File: src/rtl/counter_seq_ctrl_pkg.sv
// Shared definitions for the counter sequencing controller: state encodings,
// default counter width, load/count mode encodings and a width helper.
package counter_seq_ctrl_pkg;

    localparam int WIDTH_DEF = 4;

    localparam logic MODO_LOAD  = 1'b1;
    localparam logic MODO_COUNT = 1'b0;

    typedef enum logic [2:0] {
        ST_IDLE  = 3'd0,
        ST_LOAD  = 3'd1,
        ST_CHECK = 3'd2,
        ST_COUNT = 3'd3,
        ST_DONE  = 3'd4,
        ST_ERROR = 3'd5
    } state_t;

    // Bits needed to hold the values 0..maxCount inclusive.
    function automatic int wdogWidth(input int maxCount);
        return $clog2(maxCount + 1);
    endfunction

endpackage

File: src/rtl/counter_seq_ctrl_cycle_watchdog.sv
// Saturating cycle watchdog: counts enabled cycles since the last clear and
// flags expiry once MAX cycles have been seen.
module counter_seq_ctrl_cycle_watchdog
    import counter_seq_ctrl_pkg::*;
#(
    parameter int MAX = 16
) (
    input  logic clk,
    input  logic reset_n,
    input  logic i_clear,
    input  logic i_inc,
    output logic o_expired
);

    localparam int            CW      = wdogWidth(MAX);
    localparam logic [CW-1:0] MAX_VAL = CW'(MAX);

    logic [CW-1:0] r_count;

    // Count enabled cycles, holding at MAX so the expiry flag stays asserted.
    always_ff @(posedge clk or negedge reset_n) begin
        if (!reset_n) begin
            r_count <= '0;
        end else if (i_clear) begin
            r_count <= '0;
        end else if (i_inc && (r_count != MAX_VAL)) begin
            r_count <= r_count + 1'b1;
        end
    end

    assign o_expired = (r_count == MAX_VAL);

endmodule

File: src/rtl/counter_seq_ctrl.sv
// Initiator for an external loadable up-counter: loads a start value, verifies
// the load, counts to a terminal value and pulses done. A load-back mismatch or
// a watchdog expiry parks the controller in a sticky error state.
module counter_seq_ctrl
    import counter_seq_ctrl_pkg::*;
#(
    parameter int WIDTH    = WIDTH_DEF,
    parameter int WDOG_MAX = 2**WIDTH
) (
    input  logic             clk,
    input  logic             reset_n,
    input  logic             start,
    input  logic [WIDTH-1:0] preset,
    input  logic [WIDTH-1:0] terminal,
    input  logic             hold,
    input  logic             abort,
    input  logic [WIDTH-1:0] Q,
    output logic             enb,
    output logic             modo,
    output logic [WIDTH-1:0] data,
    output logic             busy,
    output logic             done,
    output logic             error
);

    state_t           r_state;
    state_t           w_next;
    logic [WIDTH-1:0] r_preset;
    logic [WIDTH-1:0] r_terminal;
    logic             w_match;
    logic             w_loadOk;
    logic             w_wdClear;
    logic             w_wdInc;
    logic             w_wdExpired;

    assign w_match   = (Q == r_terminal);
    assign w_loadOk  = (Q == r_preset);
    assign w_wdClear = (r_state == ST_CHECK);
    assign w_wdInc   = (r_state == ST_COUNT) && enb;

    counter_seq_ctrl_cycle_watchdog #(
        .MAX (WDOG_MAX)
    ) u_watchdog (
        .clk       (clk),
        .reset_n   (reset_n),
        .i_clear   (w_wdClear),
        .i_inc     (w_wdInc),
        .o_expired (w_wdExpired)
    );

    // State register.
    always_ff @(posedge clk or negedge reset_n) begin
        if (!reset_n) begin
            r_state <= ST_IDLE;
        end else begin
            r_state <= w_next;
        end
    end

    // Capture preset/terminal only when a start is accepted; abort suppresses it.
    always_ff @(posedge clk or negedge reset_n) begin
        if (!reset_n) begin
            r_preset   <= '0;
            r_terminal <= '0;
        end else if ((r_state == ST_IDLE) && start && !abort) begin
            r_preset   <= preset;
            r_terminal <= terminal;
        end
    end

    // Next-state and Moore outputs; enb in COUNT also depends on hold and Q.
    always_comb begin
        w_next = r_state;
        enb    = 1'b0;
        modo   = MODO_COUNT;
        data   = '0;
        busy   = 1'b1;
        done   = 1'b0;
        error  = 1'b0;
        case (r_state)
            ST_IDLE: begin
                busy = 1'b0;
                if (start) begin
                    w_next = ST_LOAD;
                end
            end
            ST_LOAD: begin
                enb    = 1'b1;
                modo   = MODO_LOAD;
                data   = r_preset;
                w_next = ST_CHECK;
            end
            ST_CHECK: begin
                w_next = w_loadOk ? ST_COUNT : ST_ERROR;
            end
            ST_COUNT: begin
                enb = !hold && !w_match && !w_wdExpired;
                if (w_match) begin
                    w_next = ST_DONE;
                end else if (w_wdExpired) begin
                    w_next = ST_ERROR;
                end
            end
            ST_DONE: begin
                done   = 1'b1;
                w_next = ST_IDLE;
            end
            ST_ERROR: begin
                error = 1'b1;
            end
            default: begin
                busy   = 1'b0;
                w_next = ST_IDLE;
            end
        endcase
        if (abort) begin
            w_next = ST_IDLE;
        end
    end

endmodule

File: config.mk
export PLATFORM = ihp-sg13g2
export DESIGN_NAME = counter_seq_ctrl
export DESIGN_NICKNAME = d
export VERILOG_FILES = /design/src/rtl/counter_seq_ctrl_pkg.sv /design/src/rtl/counter_seq_ctrl_cycle_watchdog.sv /design/src/rtl/counter_seq_ctrl.sv
export SDC_FILE = /design/constraint.sdc
export NUM_CORES = 1
export LEC_CHECK = 0
export BUFFER_PORTS_ARGS = -buffer_cell sg13g2_buf_2
export CAP_MARGIN = 40
export CELL_PAD_IN_SITES_DETAIL_PLACEMENT = 0
export CELL_PAD_IN_SITES_GLOBAL_PLACEMENT = 2
export CORE_ASPECT_RATIO = 0.75
export CORE_MARGIN = 20
export CORE_UTILIZATION = 30
export CTS_CLUSTER_DIAMETER = 100
export CTS_CLUSTER_SIZE = 6
export DETAILED_ROUTE_END_ITERATION = 8
export GPL_ROUTABILITY_DRIVEN = 0
export HOLD_SLACK_MARGIN = 0.12
export PLACE_DENSITY_LB_ADDON = 0.1
export SLEW_MARGIN = 20
export SYNTH_ARGS = -nofsm -noshare
export SYNTH_HDL_FRONTEND = slang
export SYNTH_SLANG_ARGS = --single-unit
export TNS_END_PERCENT = 20
File: constraint.sdc
create_clock -name clk -period 0.98 [get_ports clk]
set_input_delay 0.098 -clock clk [delete_from_list [all_inputs] [get_ports clk]]
set_output_delay 0.098 -clock clk [all_outputs]
set_load 0.02 [all_outputs]
# After elaboration in Yosys (flattened, before gate mapping)
# Cells that the tools add are included.
# totals
ff_bits	16
in_bits	17
# classes
reduce_logical	14
addsub	1
eq_ne	12
muxes	14
# op_table
operator	n
$mux 3	5
$pmux 3 s5	1
$mux 5	2
$eq 4x4->1	2
$eq 3x2->1 const B	2
$eq 3x3->1 const B	2
$logic_and 1x1->1	6
$add 5x1->5 const B	1
$eq 5x5->1 const B	1
$ne 5x5->1 const B	1
$reduce_or 5->1	1
$logic_not 1->1	4
$mux 1	4
$mux 4	1
$ne 4x4->1 const B	1
$eq 3x1->1 const B	1
$logic_not 3->1	1
$ne 3x3->1 const B	1
$reduce_and 3->1	1
$ne 2x2->1 const B	1
$pmux 1 s2	1
$reduce_bool 2->1	1

# Logic depth before layout (Yosys ltp)
# Gate-level depths: netlist of the first run.
# logic_depth
depth_word	9
mapped_depth	6

# Hierarchy
# A second synthesis of the first run with hierarchy kept.
# hier_totals
hier_cells	90
hier_area_um2	1607.5
# by_module_without_submodules
mod	cells_per_inst	seq_area_each_um2	instances	area_per_inst_um2
counter_seq_ctrl	64	538.9	1	1155.7
counter_seq_ctrl_cycle_watchdog	26	244.9	1	451.8

# Worst setup path before layout of the first run
# OpenSTA, ideal clock, no wires.
# synth_path
kind	register to register
start	register r_state[2]
end	register r_state[1]
path_stages_with_launch	6
path_buffers	0
arrival_time_ns	0.887
slack_ns	-0.045
period_less_slack_ns	1.025
required_ns	0.842
path_cell_list	dfrbpq_1 nand2b_2 nor2_1 inv_1 and2_1 a221oi_1
# synth_via
elab_chain_len	3
word_cells_on_any_way	11
# synth_rtl
element	line	text
start, declared	counter_seq_ctrl.sv:26	state_t r_state;
start signal, assigned	counter_seq_ctrl.sv:56	r_state <= w_next;
$eq 3x3->1, or another cell as far along	counter_seq_ctrl.sv:80	case (r_state)
$pmux 3 s5, or another cell as far along	counter_seq_ctrl.sv:80	
$mux 3 or $reduce_and 3->1 (tied branches)	n/a	
# Several ways; a longest one is shown, not always the timed one.
# A chain may end at the register's enable or synchronous reset.

# Worst setup path after layout of the first run
# layout_path
start	register r_state[2]
end	output port enb
# layout_via
elab_chain_len	2
word_cells_on_any_way	3
# layout_rtl
element	line	text
$eq 3x2->1 or $eq 3x1->1 (tied branches)	counter_seq_ctrl.sv:80	
$pmux 1 s2 (*)	counter_seq_ctrl.sv:80	
end, declared	counter_seq_ctrl.sv:18	output logic enb,
# Every way passes the cells marked *; elsewhere a longest branch is shown, timed or not.

==> flow_metrics.env, run 1 <==
export IMPL_required_ps=880
export IMPL_synth_comb_area_leader="simple AND/OR/NAND/NOR gates"
export IMPL_antenna_cells=0
export IMPL_cp_arrival_ps=970
export IMPL_failed_checks="negative setup slack"
export IMPL_power_switching_uw=373
export IMPL_ioPinCount=26
export IMPL_htree_num_levels=2
export IMPL_core_um2=5200
export IMPL_final_min_clock_period_ps=1070
export IMPL_num_vias=900
export IMPL_powerDensity_nw_per_um2=763
export IMPL_drv_fanout=0
export IMPL_portBuffers=25
export IMPL_peakVddDrop_mv=4.16
export IMPL_grt_overflow=0
export IMPL_synth_area_leader_cell="dfrbpq_1"
export IMPL_fmax_mhz=937
export IMPL_p_int_uw=1450
export IMPL_ant_nets=0
export IMPL_cp_max_fo=7
export IMPL_final_layout_size_suffix_gt1_share_pct=27.7
export IMPL_grt_first_pass_wirelength_mm=6.06
export IMPL_rows=16
export IMPL_wl_mm=3.67
export IMPL_worst_pin_slew_ps=173
export IMPL_crit_type="reg -> out"
export IMPL_hpwl_mm=2.87
export IMPL_rr_startpoint="r_terminal[0]$_DFFE_PN0P_"
export IMPL_min_delay_path_depth=4
export IMPL_cts_sinks=16
export IMPL_cts_buffers=5
export IMPL_worstSetupEndpointType="primary output"
export IMPL_relSlewSlack_pct=93.1
export IMPL_areaGrowthSynthToFinish_pct=41.8
export IMPL_grt_pass1_vias=984
export IMPL_synth_xor_area_share_pct=6.91
export IMPL_synthTopCellsByArea="dfrbpq_1 47%, mux2_1 8.6%, xnor2_1 4.3%"
export IMPL_tns_ps=-250
export IMPL_cap_violations=0
export IMPL_hp_class="in -> reg"
export IMPL_multi_input_area_um2=798
export IMPL_insertion_delay_ps=180
export IMPL_total_power_uw=1820
export IMPL_dp_cells=146
export IMPL_finalSetupViolCount=6
export IMPL_synth_compound_area_share_pct=9.18
export IMPL_clk_pin_slew_worst_paths_ps=40
export IMPL_vias_per_cell=5.42
export IMPL_r2r_slack_ps=-30
export IMPL_cts_tree="done"
export IMPL_nWellTaps=0
export IMPL_r2r_end="u_watchdog.r_count[1]$_DFFE_PN0P_"
export IMPL_avgSynthCellArea_um2=16.3
export IMPL_syn_inst=103
export IMPL_metal3_length_mm=1.75
export IMPL_ys_seq_area_share_pct=46.7
export IMPL_drt_metal2_wl_mm=1.90
export IMPL_nFillCells=327
export IMPL_cts_buffer_depth=2
export IMPL_ys_warn_count=1
export IMPL_drt_wirelength_per_cell_um=22.1
export IMPL_critPathLaunchType="register"
export IMPL_grtUsageTotal_pct=4.24
export IMPL_metal4_usage_pct=0
export IMPL_synthMuxAreaShare_pct=8.64
export IMPL_min_from="start"
export IMPL_nNetsFinal=185
export IMPL_die_x_um=126
export IMPL_clockPowerShare_pct=18.5
export IMPL_die_height_um=105
export IMPL_grt_max_degree=9
export IMPL_synth_seq_cells=16
export IMPL_slew_violations=0
export IMPL_final_common_cell="buf_2"
export IMPL_firstDrtPassIters=3
export IMPL_final_instance_count_excl_fill=166
export IMPL_power_leakage_uw=0.190
export IMPL_yosys_area_share_simple_pct=21.7
export IMPL_reg2regPathDepth=7
export IMPL_final_cell_mix="28 x buf_2, 18 x buf_1, 15 x dfrbpq_1, 10 x dlygate4sd3_1, 9 x inv_1"
export IMPL_fin_skew_ps=4.44
export IMPL_synth_net_count=120
export IMPL_synth_cell_type_count=24
export IMPL_p_seq_share_pct=59.5
export IMPL_gr_usage_metal3_pct=6.89
export IMPL_finalWorstSetupSlack_ps=-87.8
export IMPL_start_util_pct=32.3
export IMPL_p_comb_share_pct=22.1
export IMPL_dieArea_um2=13200
export IMPL_hold_end="r_state[0]$_DFFE_PN0P_"
export IMPL_finalCritPeriodShare_pct=109
export IMPL_outcome="complete, but fails checks"
export IMPL_seq_area_um2=786
export IMPL_drt_initial_drc_count=33
export IMPL_switching_share_pct=20.5
export IMPL_ctsRootBufferMaster="buf_4"
export IMPL_drc=0
export IMPL_busiest_layer="Metal2"
export IMPL_metal2_usage_pct=10.5
export IMPL_routed_wl_metal4_um=24
export IMPL_hold_viol=0
export IMPL_detailedPlace_worstSlack_ps=-17.4
export IMPL_synth_top_area_share_pct=46.7
export IMPL_rsz0062_at_grt="true"
export IMPL_antenna_found_initial=0
export IMPL_syn_area_um2=1680
-- cell type report --
cell class | count | share of cell area [%]
Inverter | 11 | 2.67
Sequential cell | 16 | 33.0
Clock buffer | 5 | 3.05
Multi-Input combinational cell | 72 | 33.5
Timing Repair Buffer | 62 | 27.8
-- critical path, cell delays in order, from the launching register on --
cell	delay (ps)
dfrbpq_1	180
buf_2	110
inv_2	60
nand4_1	160
o21ai_1	150
buf_2	130
-- cells by family (layout without fill, tap and decap cells) --
| group | after synthesis | count (layout) |
|---|---|---|
| XOR/XNOR | 8 | 8 |
| flip-flops | 16 | 16 |
| buffers and inverters | 15 | 78 |
| AO/OA/AOI/OAI | 15 | 15 |
| AND/OR/NAND/NOR | 41 | 41 |
| multiplexers | 8 | 8 |
-- how the worst max path moves through the flow --
| stage | slack (ps) | from | endpoint | cells after the start |
|---|---|---|---|---|
| 6_report | -90 | r_state[2]$_DFFE_PN0P_ | enb | 5 |
| 5_1_grt | -190 | r_terminal[2]$_DFFE_PN0P_ | enb | 5 |
| 4_1_cts | -90 | r_terminal[3]$_DFFE_PN0P_ | enb | 5 |
| 3_5_place_dp | -20 | Q[0] | u_watchdog.r_count[1]$_DFFE_PN0P_ | 7 |
| 3_3_place_gp | -3 | r_state[2]$_DFFE_PN0P_ | r_state[1]$_DFFE_PN0P_ | 5 |
| 2_1_floorplan | 40 | r_state[2]$_DFFE_PN0P_ | u_watchdog.r_count[4]$_DFFE_PN0P_ | 5 |
-- registers in the layout, indices dropped and copies added (netlist names) --
register and flops:
u_watchdog.r_count 5, r_preset 4, r_state 3, r_terminal 4
-- cell usage after synthesis --
library cell,n
xor2_1,3
inv_1,11
dfrbpq_1,16
buf_8,1
nand4_1,4
a221oi_1,2
nand2_1,7
a22oi_1,2
o21ai_1,5
nand3_1,4
nand2b_2,1
mux2_1,8
a21oi_1,5
a21o_1,1
and2_1,4
nor4_1,3
nor3_1,4
nor2_1,9
nor2b_1,2
xnor2_1,5
nand2b_1,2
buf_4,1
buf_2,2
and3_1,1
-- power by group through the flow --
stage	registers, uW	clock network [uW]	logic (uW)
after floorplan	1080	0	210
after global placement	1090	0	340
after detailed placement	1090	0	342
after CTS	1080	348	393
after global routing	1100	387	449
final	1080	336	402
-- what timing repair did --
action / 4_1_cts / 5_1_grt
setup endpoints to repair: 9 / 23
hold buffers: 10 / 0
gates cloned: 0 / 0
setup buffers: 2 / 3
pin swaps: 5 / 6
hold endpoints to repair: 14 / 0
gates resized for setup: 10 / 3
-- per-stage QoR --
stage / util [%] / area [um^2] / hold WS [ps]
final: 45.8 / 2380 / 199
after global routing: 45.8 / 2380 / 201
after CTS: 44.8 / 2330 / 193
after detailed placement: 39.1 / 2030 / 246
after global placement: 39.1 / 2030 / 247
after floorplan: - / 1680 / 151
-- routing by layer --
metal | vias up | part of all wire, %
Metal1 | 493 | -
Metal2 | 401 | 52
Metal3 | 6 | 48
Metal4 | 0 | 0.65
Metal5 | - | 0
Note: power is estimated with default switching activity, not from simulation.
==> run 2: changes to the inputs <==
Settings changed: ABC_CLOCK_PERIOD_IN_PS from default to 980, SKIP_LAST_GASP from default to 1.
==> flow_metrics.env, run 2 (synthesized netlist as in run 1, its figures left out) <==
export IMPL_crit_path_start="r_terminal[2]$_DFFE_PN0P_"
export IMPL_clk_pin_slew_worst_paths_ps=40
export IMPL_htree_num_levels=2
export IMPL_finalCritPeriodShare_pct=110
export IMPL_start_util_pct=32.3
export IMPL_die_height_um=105
export IMPL_reg_top3="u_watchdog.r_count (5), r_preset (4), r_terminal (4)"
export IMPL_worst_pin_slew_ps=201
export IMPL_nFillCells=328
export IMPL_min_delay_path_depth=4
export IMPL_cp_max_fo=3
export IMPL_reg2regPathDepth=6
export IMPL_rows=16
export IMPL_final_layout_size_suffix_gt1_share_pct=25.6
export IMPL_rsz0062_at_grt="true"
export IMPL_grt_overflow=0
export IMPL_nNetsFinal=183
export IMPL_power_leakage_uw=0.193
export IMPL_grt_max_degree=9
export IMPL_drc=0
export IMPL_crit_type="reg -> out"
export IMPL_cts_sinks=16
export IMPL_grt_pass1_vias=974
export IMPL_vias_per_cell=5.49
export IMPL_antenna_cells=0
export IMPL_final_common_cell="buf_2"
export IMPL_cts_tree="done"
export IMPL_num_vias=901
export IMPL_drv_fanout=0
export IMPL_cp_arrival_ps=980
export IMPL_ioPinCount=26
export IMPL_final_cell_mix="30 x buf_2, 17 x buf_1, 15 x dfrbpq_1, 10 x inv_1, 10 x dlygate4sd3_1"
export IMPL_hold_viol=0
export IMPL_portBuffers=25
export IMPL_r2r_slack_ps=-80
export IMPL_wl_mm=3.63
export IMPL_drt_wirelength_per_cell_um=22.1
export IMPL_total_power_uw=1800
export IMPL_failed_checks="negative setup slack"
export IMPL_nWellTaps=0
export IMPL_tns_ps=-413
export IMPL_worstSetupEndpointType="primary output"
export IMPL_die_x_um=126
export IMPL_design_area_um2=2320
export IMPL_cts_buffer_depth=2
export IMPL_final_min_clock_period_ps=1080
export IMPL_fmax_mhz=925
export IMPL_top_register="u_watchdog.r_count"
export IMPL_cts_buffers=5
export IMPL_cpMostUsedCell="nand4_1"
export IMPL_peakVddDrop_mv=4.46
export IMPL_antenna_found_initial=0
export IMPL_fin_skew_ps=4.52
export IMPL_relSlewSlack_pct=92.0
export IMPL_r2r_end="r_state[2]$_DFFE_PN0P_"
export IMPL_rr_startpoint="r_terminal[0]$_DFFE_PN0P_"
export IMPL_min_from="start"
export IMPL_drt_initial_drc_count=40
export IMPL_outcome="complete, but fails checks"
export IMPL_core_um2=5200
export IMPL_crit_chain="xnor2_1, nand4_1, nand4_1, o21ai_1, buf_2"
export IMPL_hold_end="r_state[0]$_DFFE_PN0P_"
export IMPL_firstDrtPassIters=4
export IMPL_hpwl_mm=2.87
export IMPL_finalSetupViolCount=9
export IMPL_areaGrowthSynthToFinish_pct=37.8
export IMPL_largest_reg_flops=5
export IMPL_required_ps=880
export IMPL_grtUsageTotal_pct=4.23
export IMPL_ctsRootBufferMaster="buf_4"
export IMPL_cap_violations=0
export IMPL_slowest_stage="dfrbpq_2"
export IMPL_insertion_delay_ps=180
export IMPL_slew_violations=0
export IMPL_dieArea_um2=13200
export IMPL_placed_area_um2=2030
export IMPL_critPathLaunchType="register"
export IMPL_cpPeakStageDelay_ps=190
export IMPL_grt_first_pass_wirelength_mm=6.03
export IMPL_powerDensity_nw_per_um2=778
export IMPL_finalWorstSetupSlack_ps=-101
export IMPL_hp_class="in -> reg"
export IMPL_ant_nets=0
run 2: power breakdown:
group	switching, uW	internal [uW]
Clock	148	187
Combinational	167	215
Sequential	53.0	1030
run 2: timing repair:
item	4_1_cts	5_1_grt
setup buffers	2	2
endpoints found under the setup margin	9	23
hold endpoints to repair	14	0
hold buffers	10	0
gates resized for setup	4	2
pin swaps	2	3
run 2: layout make-up:
cell class / count / area, um^2 / area share (%)
flip-flops and latches: 16 / 786 / 33.9
multi-input cells: 72 / 784 / 33.9
repair buffers: 60 / 611 / 26.4
clock buffers: 5 / 72.6 / 3.13
inverters: 11 / 61.7 / 2.66
run 2: per-layer routing:
metal   routed length [um]  vias to the layer above  global-route usage [%]
Metal1                   -                      490                       -
Metal2                1820                      394                    10.6
Metal4                  81                        0                       0
Metal5                   0                        -                       0
Metal3                1730                       17                    6.84
run 2: worst max-delay path by stage:
stage                                         to  slack [ps]  cells past startpoint
6_report                                     enb        -100                      5
4_1_cts                                      enb         -90                      5
3_5_place_dp   u_watchdog.r_count[1]$_DFFE_PN0P_         -20                      7
2_1_floorplan  u_watchdog.r_count[4]$_DFFE_PN0P_          40                      5
5_1_grt                   r_state[2]$_DFFE_PN0P_        -200                      6
3_3_place_gp              r_state[1]$_DFFE_PN0P_          -3                      5
run 2: per-stage QoR:
stage	cells	util [%]	hold slack (ps)	worst slack, ps
CTS	163	44.1	193	-90.0
detailed placement	146	39.1	246	-17.4
global route	164	44.6	198	-200
finish	164	44.6	195	-101
floorplan	103	-	151	43.2
global placement	146	39.1	247	-2.55
run 2: critical path, delay by kind of cell (launching register included):
family | cells | cell delay (ps)
DFF | 1 | 190
and+or+nand+nor | 2 | 250
xor gates and xnor gates | 1 | 90
AOI/OAI and AO/OA | 1 | 140
buffers and inverters | 1 | 130
==> run 3: changes to the inputs <==
Settings changed: BUFFER_PORTS_ARGS -buffer_cell sg13g2_buf_2 to -buffer_cell sg13g2_buf_4, CORE_UTILIZATION 30 to 31, SYNTH_HIERARCHICAL from default to 1.
==> flow_metrics.env, run 3 <==
export IMPL_relSlewSlack_pct=81.1
export IMPL_cts_tree="done"
export IMPL_peakVddDrop_mv=11.9
export IMPL_cts_buffers=5
export IMPL_grt_overflow=0
export IMPL_synth_main_ff_cell="dfrbpq_1"
export IMPL_worstSetupEndpointType="register"
export IMPL_wl_mm=3.43
export IMPL_ant_nets=0
export IMPL_dp_cells=139
export IMPL_synth_seq_cells=16
export IMPL_ys_warn_count=4
export IMPL_top_register="u_watchdog/r_count"
export IMPL_grt_max_degree=9
export IMPL_nNetsFinal=181
export IMPL_antenna_found_initial=0
export IMPL_start_util_pct=34.3
export IMPL_areaGrowthSynthToFinish_pct=54.1
export IMPL_syn_area_um2=1610
export IMPL_whs_ps=158
export IMPL_num_vias=812
export IMPL_htree_num_levels=2
export IMPL_clk_pin_slew_worst_paths_ps=40
export IMPL_cap_violations=0
export IMPL_critPathLaunchType="register"
export IMPL_grt_pass1_vias=928
export IMPL_outcome="complete, but fails checks"
export IMPL_final_common_cell="buf_1"
export IMPL_final_min_clock_period_ps=1050
export IMPL_fin_skew_ps=3.90
export IMPL_power_leakage_uw=0.157
export IMPL_insertion_delay_ps=180
export IMPL_firstDrtPassIters=3
export IMPL_final_cell_mix="32 x buf_1, 29 x buf_4, 14 x dfrbpq_1, 11 x dlygate4sd3_1, 9 x mux2_1"
export IMPL_powerDensity_nw_per_um2=1000
export IMPL_drt_initial_drc_count=23
export IMPL_synth_top_area_share_pct=48.8
export IMPL_failed_checks="negative setup slack"
export IMPL_ctsRootBufferMaster="buf_4"
export IMPL_synth_most_common_cell="dfrbpq_1"
export IMPL_syn_inst=90
export IMPL_ys_seq_area_share_pct=48.8
export IMPL_detailedPlace_worstSlack_ps=-87.8
export IMPL_final_instance_count_excl_fill=162
export IMPL_synth_common_cells="16 x dfrbpq_1, 9 x mux2_1, 7 x nor2_1"
export IMPL_cp_max_fo=2
export IMPL_rows=15
export IMPL_grtUsageTotal_pct=4.21
export IMPL_worst_pin_slew_ps=474
export IMPL_cp_arrival_ps=1120
export IMPL_avgSynthCellArea_um2=17.9
export IMPL_synth_area_leader_cell="dfrbpq_1"
export IMPL_die_x_um=123
export IMPL_finalWorstSetupSlack_ps=-73.4
export IMPL_fmax_mhz=949
export IMPL_dieArea_um2=12600
export IMPL_nWellTaps=0
export IMPL_cts_buffer_depth=2
export IMPL_required_ps=1040
export IMPL_portBuffers=25
export IMPL_finalCritPeriodShare_pct=107
export IMPL_ioPinCount=26
export IMPL_largest_reg_flops=5
export IMPL_p_seq_share_pct=52.2
export IMPL_final_layout_size_suffix_gt1_share_pct=27.2
export IMPL_grt_first_pass_wirelength_mm=5.81
export IMPL_reg_top3="u_watchdog/r_count (5), r_preset (4), r_terminal (4)"
export IMPL_nFillCells=267
export IMPL_hp_class="in -> reg"
export IMPL_synthTopCellsByArea="dfrbpq_1 49%, mux2_1 10%, xor2_1 5.4%"
export IMPL_cts_sinks=16
export IMPL_crit_type="reg -> reg"
export IMPL_switching_share_pct=25.4
export IMPL_vias_per_cell=5.01
export IMPL_die_height_um=102
export IMPL_p_int_uw=1860
export IMPL_slew_violations=0
export IMPL_synth_net_count=107
export IMPL_drt_wirelength_per_cell_um=21.2
export IMPL_p_comb_share_pct=34.0
export IMPL_hpwl_mm=2.67
export IMPL_antenna_cells=0
export IMPL_power_switching_uw=632
export IMPL_drc=0
export IMPL_clockPowerShare_pct=13.8
export IMPL_core_um2=4680
export IMPL_hold_viol=0
export IMPL_finalSetupViolCount=16
export IMPL_rsz0062_at_grt="true"
export IMPL_drv_fanout=0
export IMPL_synth_cell_type_count=22
## run 3: cell count changes in the layout (fill, tap and decap cells not counted), sizes merged, moves of 2 or more
| cell | before | now |
|---|---|---|
| or2 | 0 | 2 |
| nor3 | 4 | 6 |
| nand2 | 7 | 2 |
| inv | 11 | 3 |
| nor2b | 2 | 5 |
| buf | 55 | 64 |
| o21ai | 5 | 1 |
| nor4 | 3 | 1 |
| nand3 | 4 | 2 |
| and2 | 4 | 6 |
| xor2 | 3 | 6 |
| nand4 | 4 | 2 |
## run 3: metal layers
layer	up-vias	GRT usage (%)	wire, um
Metal5	-	0	0
Metal4	0	0	6
Metal3	2	7.11	1640
Metal2	351	10.1	1790
Metal1	459	-	-
## run 3: what timing repair did
item                                    4_1_cts  5_1_grt
setup buffers                                10        1
endpoints found under the setup margin       19       22
gates resized for setup                       6        5
endpoints found under the hold margin        12        0
hold buffers                                 11        0
pin swaps                                     7        3
## run 3: cell families after synthesis
logic type,synth area share [%]
DFF,48.8
xor gates and xnor gates,9.93
muxes,10.2
AOI/OAI and AO/OA,5.19
and+or+nand+nor,22.2
buffers and inverters,3.72
## run 3: power groups by stage
stage               logic, uW  clock network (uW)  registers, uW
floorplan                 481                   0           1280
global route              936                 382           1320
finish                    847                 344           1300
detailed placement        794                   0           1300
global placement          793                   0           1300
CTS                       853                 355           1300
## run 3: worst max-delay path, cell delays in order, from the launching register on
cell,delay [ps]
dfrbpq_1,180
nand2b_2,90
nor3_2,50
nor2_2,60
nand2_2,60
nor3_2,80
nand4_1,160
buf_1,110
xnor2_1,90
nor2_1,50
## run 3: path summary, 6_finish.rpt
path | start | endpoint | slack (ps) | cells past startpoint
hold reg to reg | r_preset[3]$_DFFE_PN0P_ | r_preset[3]$_DFFE_PN0P_ | 340 | 1
min in group asynchronous | reset_n | r_preset[0]$_DFFE_PN0P_ | 470 | 2
max in group asynchronous | reset_n | r_terminal[3]$_DFFE_PN0P_ | 220 | 3
hold / removal | abort | r_state[2]$_DFFE_PN0P_ | 160 | 3
setup / recovery | u_watchdog/r_count[2]$_DFFE_PN0P_ | u_watchdog/r_count[3]$_DFFE_PN0P_ | -70 | 9
setup reg to reg | u_watchdog/r_count[2]$_DFFE_PN0P_ | u_watchdog/r_count[3]$_DFFE_PN0P_ | -70 | 9
## run 3: final cells by class
type	instances	area, um^2	area share (%)
repair buffers	70	802	32.4
multi-input cells	68	798	32.2
flip-flops and latches	16	787	31.8
clock buffers	5	72.6	2.93
inverters	3	16.3	0.659
## run 3: metrics by stage
stage          cell area (um^2)  TNS, ps  utilization, %  power (uW)
6_report                   2480     -782            52.9        2490
2_1_floorplan              1610     -203               -        1760
3_3_place_gp               2130     -699            45.5        2090
3_5_place_dp               2130     -845            45.5        2100
5_1_grt                    2480    -2690            52.9        2640
4_1_cts                    2480    -1170            53.0        2510
